===== src/rtl/fft_pkg.sv =====
// Shared types and helpers for the FFT streaming front/back end.
// Holds the controller state encoding, complex sample packing and bit reversal.
package fft_pkg;

  localparam int unsigned FFT_DATA_WIDTH = 16;
  localparam int unsigned FFT_ADDR_WIDTH = 8;
  localparam int unsigned BITREV_MAX     = 16;
  // Output slots must cover the two-cycle RAM read round trip plus the
  // presented bin so a steady m_ready sustains one bin per cycle.
  localparam int unsigned SKID_DEPTH     = 3;

  typedef enum logic [1:0] {
    ST_FILL,
    ST_RUN,
    ST_DRAIN
  } fft_state_t;

  typedef struct packed {
    logic signed [FFT_DATA_WIDTH-1:0] im;
    logic signed [FFT_DATA_WIDTH-1:0] re;
  } cplx_t;

  function automatic cplx_t pack_cplx(input logic signed [FFT_DATA_WIDTH-1:0] re,
                                      input logic signed [FFT_DATA_WIDTH-1:0] im);
    cplx_t c;
    c.re = re;
    c.im = im;
    return c;
  endfunction

  // Reverse the low 'width' bits of addr; bits above width come back zero.
  function automatic logic [BITREV_MAX-1:0] bitrev(input logic [BITREV_MAX-1:0] addr,
                                                   input int unsigned width);
    logic [BITREV_MAX-1:0] rev;
    rev = {<<{addr}};
    return rev >> (BITREV_MAX - width);
  endfunction

endpackage


===== src/rtl/fft_stream_io_if.sv =====
// Input sample stream and output bin stream of fft_stream_io.
// 'slave' is the block's view, 'master' the surrounding producer/consumer.
interface fft_stream_io_if
  import fft_pkg::*;
#(
  parameter int unsigned DATA_WIDTH = FFT_DATA_WIDTH
) ();

  logic                    s_valid;
  logic                    s_ready;
  logic [2*DATA_WIDTH-1:0] s_data;
  logic                    m_valid;
  logic                    m_ready;
  logic [2*DATA_WIDTH-1:0] m_data;
  logic                    m_last;

  modport master (
    output s_valid, s_data, m_ready,
    input  s_ready, m_valid, m_data, m_last
  );

  modport slave (
    input  s_valid, s_data, m_ready,
    output s_ready, m_valid, m_data, m_last
  );

endinterface


===== src/rtl/fft_skid_buf.sv =====
// Small valid/ready output buffer for RAM read data plus the last flag.
// The writer must only push when a slot is guaranteed (credit held upstream).
module fft_skid_buf
  import fft_pkg::*;
#(
  parameter int unsigned WIDTH = 2*FFT_DATA_WIDTH + 1,
  parameter int unsigned DEPTH = SKID_DEPTH,
  parameter int unsigned LVL_W = $clog2(DEPTH + 1)
) (
  input  logic             clk,
  input  logic             rst,
  input  logic             in_valid,
  input  logic [WIDTH-1:0] in_data,
  output logic             out_valid,
  input  logic             out_ready,
  output logic [WIDTH-1:0] out_data,
  output logic [LVL_W-1:0] level
);

  localparam int unsigned PTR_W = (DEPTH > 1) ? $clog2(DEPTH) : 1;

  logic [WIDTH-1:0] mem [DEPTH];
  logic [PTR_W-1:0] head;
  logic [PTR_W-1:0] tail;
  logic [LVL_W-1:0] count;
  logic             pop;

  function automatic logic [PTR_W-1:0] ptr_inc(input logic [PTR_W-1:0] p);
    return (p == PTR_W'(DEPTH - 1)) ? '0 : p + PTR_W'(1);
  endfunction

  assign pop       = out_valid & out_ready;
  assign out_valid = (count != '0);
  assign out_data  = mem[head];
  assign level     = count;

  always_ff @(posedge clk) begin
    if (rst) begin
      mem   <= '{default: '0};
      head  <= '0;
      tail  <= '0;
      count <= '0;
    end else begin
      if (in_valid) begin
        mem[tail] <= in_data;
        tail      <= ptr_inc(tail);
      end
      if (pop) begin
        head <= ptr_inc(head);
      end
      count <= count + LVL_W'(in_valid) - LVL_W'(pop);
    end
  end

endmodule


===== src/rtl/fft_stream_io.sv =====
// Streaming front/back end for the in-place FFT working RAM: bit-reversed
// fill, hand-off to the engine, then natural-order drain with backpressure.
module fft_stream_io
  import fft_pkg::*;
#(
  parameter int unsigned DATA_WIDTH = FFT_DATA_WIDTH,
  parameter int unsigned ADDR_WIDTH = FFT_ADDR_WIDTH
) (
  input  logic                    clk,
  input  logic                    rst,
  fft_stream_io_if.slave          io,
  output logic                    ram_sel,
  output logic                    ram_wen,
  output logic [ADDR_WIDTH-1:0]   ram_waddr,
  output logic [2*DATA_WIDTH-1:0] ram_wdata,
  output logic                    ram_ren,
  output logic [ADDR_WIDTH-1:0]   ram_raddr,
  input  logic [2*DATA_WIDTH-1:0] ram_rdata,
  output logic                    fft_start,
  input  logic                    fft_done,
  output logic                    busy
);

  localparam int unsigned N     = 2**ADDR_WIDTH;
  localparam int unsigned CW    = ADDR_WIDTH + 1;
  localparam int unsigned W     = 2*DATA_WIDTH;
  localparam int unsigned LVL_W = $clog2(SKID_DEPTH + 1);
  localparam logic [CW-1:0] LAST = CW'(N - 1);

  fft_state_t      state;
  logic [CW-1:0]   k_cnt;
  logic [CW-1:0]   r_cnt;
  logic [CW-1:0]   o_cnt;
  logic            fill_done;
  logic            s_ready_q;
  logic            ren_last;
  logic            pend;
  logic            pend_last;

  logic            accept;
  logic            sk_valid;
  logic [W-1:0]    sk_data;
  logic            sk_last;
  logic [LVL_W-1:0] sk_level;
  logic            pop;
  logic [LVL_W:0]  lvl_next;
  logic [LVL_W:0]  committed;
  logic            room;

  assign accept     = io.s_valid & s_ready_q;
  assign pop        = sk_valid & io.m_ready;
  assign io.s_ready = s_ready_q;
  assign io.m_valid = sk_valid;
  assign io.m_data  = sk_data;
  assign io.m_last  = sk_last;
  assign busy       = (state != ST_FILL);
  assign ram_sel    = (state == ST_RUN);

  // Slots already spoken for once this edge settles: buffered bins plus the
  // read currently on the RAM port; a new read may issue only if one is left.
  always_comb begin
    lvl_next  = {1'b0, sk_level} + (LVL_W+1)'(pend) - (LVL_W+1)'(pop);
    committed = lvl_next + (LVL_W+1)'(ram_ren);
    room      = (committed < (LVL_W+1)'(SKID_DEPTH));
  end

  always_ff @(posedge clk) begin
    if (rst) begin
      state     <= ST_FILL;
      k_cnt     <= '0;
      r_cnt     <= '0;
      o_cnt     <= '0;
      fill_done <= 1'b0;
      s_ready_q <= 1'b1;
      ram_wen   <= 1'b0;
      ram_waddr <= '0;
      ram_wdata <= '0;
      ram_ren   <= 1'b0;
      ram_raddr <= '0;
      fft_start <= 1'b0;
      ren_last  <= 1'b0;
      pend      <= 1'b0;
      pend_last <= 1'b0;
    end else begin
      ram_ren   <= 1'b0;
      fft_start <= 1'b0;
      pend      <= ram_ren;
      pend_last <= ren_last;
      unique case (state)
        ST_FILL: begin
          if (fill_done) begin
            ram_wen   <= 1'b0;
            fill_done <= 1'b0;
            fft_start <= 1'b1;
            state     <= ST_RUN;
          end else begin
            ram_wen <= accept;
            if (accept) begin
              ram_waddr <= ADDR_WIDTH'(bitrev(BITREV_MAX'(k_cnt[ADDR_WIDTH-1:0]), ADDR_WIDTH));
              ram_wdata <= io.s_data;
              k_cnt     <= k_cnt + CW'(1);
              if (k_cnt == LAST) begin
                s_ready_q <= 1'b0;
                fill_done <= 1'b1;
              end
            end
          end
        end
        ST_RUN: begin
          if (fft_done) begin
            state     <= ST_DRAIN;
            ram_ren   <= 1'b1;
            ram_raddr <= '0;
            ren_last  <= (r_cnt == LAST);
            r_cnt     <= CW'(1);
          end
        end
        ST_DRAIN: begin
          if ((r_cnt != CW'(N)) && room) begin
            ram_ren   <= 1'b1;
            ram_raddr <= r_cnt[ADDR_WIDTH-1:0];
            ren_last  <= (r_cnt == LAST);
            r_cnt     <= r_cnt + CW'(1);
          end
          if (pop) begin
            o_cnt <= o_cnt + CW'(1);
            if (o_cnt == LAST) begin
              state     <= ST_FILL;
              s_ready_q <= 1'b1;
              k_cnt     <= '0;
              r_cnt     <= '0;
              o_cnt     <= '0;
            end
          end
        end
        default: state <= ST_FILL;
      endcase
    end
  end

  fft_skid_buf #(
    .WIDTH (W + 1),
    .DEPTH (SKID_DEPTH)
  ) u_skid (
    .clk       (clk),
    .rst       (rst),
    .in_valid  (pend),
    .in_data   ({pend_last, ram_rdata}),
    .out_valid (sk_valid),
    .out_ready (io.m_ready),
    .out_data  ({sk_last, sk_data}),
    .level     (sk_level)
  );

endmodule

===== src/flat_wrapper.sv =====
// flat-port wrapper written by rule: the top's interface ports become plain ports
module fft_stream_io_flat import fft_pkg::*;
#(
  parameter int unsigned DATA_WIDTH = FFT_DATA_WIDTH,
  parameter int unsigned ADDR_WIDTH = FFT_ADDR_WIDTH
)
  (clk, rst, ram_sel, ram_wen, ram_waddr, ram_wdata, ram_ren, ram_raddr, ram_rdata, fft_start, fft_done, busy, io_s_valid, io_s_data, io_m_ready, io_s_ready, io_m_valid, io_m_data, io_m_last);
  fft_stream_io_if #(.DATA_WIDTH(DATA_WIDTH)) io_i ();
  input  logic clk;
  input  logic rst;
  output logic ram_sel;
  output logic ram_wen;
  output logic [ADDR_WIDTH-1:0] ram_waddr;
  output logic [2*DATA_WIDTH-1:0] ram_wdata;
  output logic ram_ren;
  output logic [ADDR_WIDTH-1:0] ram_raddr;
  input  logic [2*DATA_WIDTH-1:0] ram_rdata;
  output logic fft_start;
  input  logic fft_done;
  output logic busy;
  input wire logic [$bits(io_i.s_valid)-1:0] io_s_valid;
  input wire logic [$bits(io_i.s_data)-1:0] io_s_data;
  input wire logic [$bits(io_i.m_ready)-1:0] io_m_ready;
  output wire logic [$bits(io_i.s_ready)-1:0] io_s_ready;
  output wire logic [$bits(io_i.m_valid)-1:0] io_m_valid;
  output wire logic [$bits(io_i.m_data)-1:0] io_m_data;
  output wire logic [$bits(io_i.m_last)-1:0] io_m_last;
  assign io_i.s_valid = io_s_valid;
  assign io_i.s_data = io_s_data;
  assign io_i.m_ready = io_m_ready;
  assign io_s_ready = io_i.s_ready;
  assign io_m_valid = io_i.m_valid;
  assign io_m_data = io_i.m_data;
  assign io_m_last = io_i.m_last;
  fft_stream_io #(.DATA_WIDTH(DATA_WIDTH), .ADDR_WIDTH(ADDR_WIDTH)) u_core (.clk(clk), .rst(rst), .io(io_i), .ram_sel(ram_sel), .ram_wen(ram_wen), .ram_waddr(ram_waddr), .ram_wdata(ram_wdata), .ram_ren(ram_ren), .ram_raddr(ram_raddr), .ram_rdata(ram_rdata), .fft_start(fft_start), .fft_done(fft_done), .busy(busy));
endmodule

===== config.mk =====
export PLATFORM = ihp-sg13g2
export DESIGN_NAME = fft_stream_io_flat
export DESIGN_NICKNAME = d
export VERILOG_FILES = /design/src/rtl/fft_pkg.sv /design/src/rtl/fft_stream_io_if.sv /design/src/rtl/fft_skid_buf.sv /design/src/rtl/fft_stream_io.sv /design/src/flat_wrapper.sv
export SDC_FILE = /design/constraint.sdc
export NUM_CORES = 1
export LEC_CHECK = 0
export ABC_AREA = 1
export BUFFER_PORTS_ARGS = -buffer_cell sg13g2_buf_1
export CORE_AREA = 18 18 191 194
export DETAILED_ROUTE_END_ITERATION = 10
export DIE_AREA = 0 0 209 212
export PLACE_DENSITY = 0.82
export SETUP_SLACK_MARGIN = 0.02
export SYNTH_ARGS = -nofsm -noshare
export SYNTH_HDL_FRONTEND = slang
export SYNTH_SLANG_ARGS = --single-unit

===== constraint.sdc =====
create_clock -name clk -period 2.4 [get_ports clk]
set_clock_uncertainty 0.1 [all_clocks]
set_input_delay 0.36 -clock clk [delete_from_list [all_inputs] [get_ports clk]]
set_output_delay 0.36 -clock clk [all_outputs]
set_load 0.02 [all_outputs]

==> flow_summary.json <==
{
  "cts_root_buf": "buf_8",
  "finalHoldViolations": 0,
  "cts_buffers": 49,
  "power_frac_comb": 0.047,
  "ios": 157,
  "swShare": 0.164,
  "pre_cts_slack_ps": 472,
  "final_nets": 1554,
  "firstDrtPassIters": 5,
  "multiInputGateArea_sq_um": 5480,
  "cts_setup_buffers": 0,
  "gr-max-usage-layer": "Metal2",
  "dieHeight_um": 212,
  "taps": 0,
  "worstHoldPathCells": 3,
  "wl_metal3_um": 12300,
  "vias": 7920,
  "cts.sinks": 190,
  "violations": "fanout limit",
  "clockBufferDepth": 3,
  "wirelength_um": 31000,
  "clock_latency_ps": 370,
  "final_area_sq_um": 20400,
  "drt-vias-per-instance": 5.33,
  "arrival_ps": 1540,
  "yosys_warnings": 1,
  "ff_latch_area_sq_um": 9310,
  "crit_path_end_kind": "output port",
  "avgSynthCellArea_sq_um": 15.3,
  "slew-limit-headroom": 0.845,
  "die_w_um": 209,
  "design.die.area_sq_um": 44300,
  "grt_start_max_net_pins": 17,
  "seq_power_share": 0.569,
  "ctsHoldBuffers": 0,
  "crit_path_start_kind": "register",
  "place_congestion": 0.546,
  "grtUsagemetal3": 0.136,
  "overflow": 0,
  "grt_use_total": 0.0943,
  "status": "complete, but fails checks",
  "rows": 46,
  "grt_pass1_wl_um": 49800,
  "ys_ff_latch": 190,
  "r2r_start": "u_core.u_skid.level[0]",
  "r2r-end": "u_core.ram_raddr[3]",
  "final_cell_count_no_fill": 1485,
  "p_int_w": 0.00643,
  "clkPwrFrac": 0.384,
  "wl_per_cell_um": 20.8,
  "grt_util_metal4": 0.000503,
  "whs_endpoint": "u_core.ram_wdata[8]",
  "ys_types": 30,
  "area_growth_pct": 25.8,
  "cp_max_fo": 8,
  "fin_setup_tns_ps": 0,
  "port_buffers": 156,
  "core_sq_um": 30000,
  "hold_path_class": "input pin to register",
  "fillers": 1452,
  "metal2_length_um": 17500,
  "power_density_nw_per_um2": 376,
  "gr-usage-metal2": 0.256,
  "setup_viol": 0,
  "min_period_over_period": 0.835,
  "worst_pin_slew_ps": 389,
  "place_area_sq_um": 18900,
  "min_period_ps": 2000,
  "dp_cells": 1434,
  "drc": 0,
  "r2r_slack_ps": 610,
  "leakage_nw": 706,
  "synthCells": 1060,
  "grt_antenna_before_repair": 0,
  "syn-cell-area_sq_um": 16300,
  "cts_htree_levels": 5,
  "drive_above_1_share": 0.0552,
  "grt_pass1_vias": 7896,
  "fmax_mhz": 499,
  "dp_hpwl_um": 24000,
  "ant_nets": 0,
  "reg2reg_depth": 13,
  "initialDrtViolationCount": 361,
  "cts_tree": "done",
  "critPathKind": "register to output port",
  "hp-start": "io_s_data[8]",
  "post_cts_resized": 0,
  "rsz0062_at_grt": "false",
  "initial_utilization": 0.542,
  "switchingPower_w": 0.00126,
  "vdd_ir_drop_max_mv": 9.15,
  "setup_ws_ps": 395,
  "slew_viol_final": 0,
  "wl_metal4_um": 1110,
  "diodes": 0,
  "yosys_most_used_dff": "dfrbpq_1",
  "clk_pin_slew_ps": 30,
  "required_ps": 1940,
  "drv_cap": 0,
  "yosysSeqAreaShare": 0.573,
  "drv_fanout": 1
}
## cells in the mapped netlist (2+ instances only)
master | number | area share
dfrbpq_1 | 190 | 0.57
inv_1 | 173 | 0.058
a21oi_1 | 159 | 0.089
o21ai_1 | 151 | 0.084
nand2_1 | 150 | 0.067
buf_1 | 58 | 0.026
nor2_1 | 51 | 0.023
nand3_1 | 48 | 0.027
nand2_2 | 15 | 0.010
nor3_1 | 15 | 0.0084
a22oi_1 | 10 | 0.0067
nor2b_1 | 8 | 0.0045
nor2_2 | 6 | 0.0040
nand2b_1 | 3 | 0.0017
nand4_1 | 3 | 0.0020
nor2b_2 | 3 | 0.0023
a21oi_2 | 2 | 0.0018
buf_8 | 2 | 0.0029
inv_4 | 2 | 0.0013
## layer usage
metal / up-vias / share of wire
Metal1: 4242 / -
Metal2: 3507 / 0.57
Metal3: 169 / 0.40
Metal4: 2 / 0.036
Metal5: - / 0.00042
## worst max-delay path: stages, from the launching register on
cell      delay (ps)
dfrbpq_1         200
nor2_1           320
buf_2            230
buf_2            170
nand2_1           80
nand3_1           60
buf_1            130
## worst max-delay path by stage
stage	startpoint	to	slack, ps	depth (start not counted)
5_1_grt	u_core.u_skid.head[0]	io_m_data[0]	230	6
2_1_floorplan	io_m_ready	u_core.ren_last	800	15
3_3_place_gp	io_m_ready	u_core.ram_raddr[4]	580	13
3_5_place_dp	io_m_ready	u_core.ram_raddr[3]	470	13
6_report	u_core.u_skid.head[0]	io_m_data[24]	400	6
4_1_cts	u_core.u_skid.head[0]	io_m_data[0]	370	6
## cell usage in the layout, fill, tap and decap left out
cell	netlist	final
tiehi	1	190
nand2_1	150	150
buf_1	58	243
nand2b_1	3	3
xor2_1	1	1
nor2_1	51	51
a21o_1	1	1
a21oi_2	2	2
inv_4	2	2
and3_1	1	1
nand3b_1	1	1
nor3_2	1	1
a22oi_1	10	10
nand3_1	48	48
nor4_1	1	1
inv_2	1	1
a21oi_1	159	159
buf_16	0	16
nand4_1	3	3
nor2b_2	3	3
xnor2_1	1	1
buf_2	0	3
nor2_2	6	6
o21ai_1	151	151
buf_8	2	33
nor3_1	15	15
and2_1	1	1
dfrbpq_1	190	190
inv_1	173	175
nor2b_1	8	8
nand2_2	15	15
## per-stage QoR
stage,hold WS [ps],total power (W),util
global placement,172,0.00475,0.632
detailed placement,177,0.00476,0.632
floorplan,157,0.00463,-
global route,52.9,0.00790,0.682
finish,86.4,0.00768,0.682
CTS,59.5,0.00771,0.682
## cell families after synthesis
family / Yosys count / synth area share
AO/OA/AOI/OAI: 323 / 0.182
AND/OR/NAND/NOR: 307 / 0.153
buffers and inverters: 237 / 0.0894
flip-flops: 190 / 0.573
XOR/XNOR: 2 / 0.00179
other: 1 / 0.000447
## power groups by stage
stage | clock network (W) | registers (W) | logic (W)
6_report | 0.00295 | 0.00437 | 0.000362
5_1_grt | 0.00312 | 0.00437 | 0.000408
4_1_cts | 0.00298 | 0.00437 | 0.000358
3_5_place_dp | 0 | 0.00441 | 0.000355
3_3_place_gp | 0 | 0.00441 | 0.000349
2_1_floorplan | 0 | 0.00443 | 0.000197
## cell type report
type                            instances  share of cell area
Clock buffer                           49              0.0736
Clock inverter                          2            0.000532
Inverter                              176              0.0475
Multi-Input combinational cell        632               0.268
Sequential cell                       190               0.455
Tie cell                              190              0.0674
Timing Repair Buffer                  246              0.0876
## flip-flops by register name (all words and copies together), names as in the netlist, 2 cells and up
name	cells
u_core.ram_wdata	32
u_core.u_skid.mem	99
u_core.state	2
u_core.u_skid.tail	2
u_core.u_skid.head	2
u_core.u_skid.level	2
u_core.k_cnt	9
u_core.o_cnt	9
u_core.ram_waddr	8
u_core.r_cnt	9
u_core.ram_raddr	8
No activity file was read; power rests on OpenSTA's default activity.
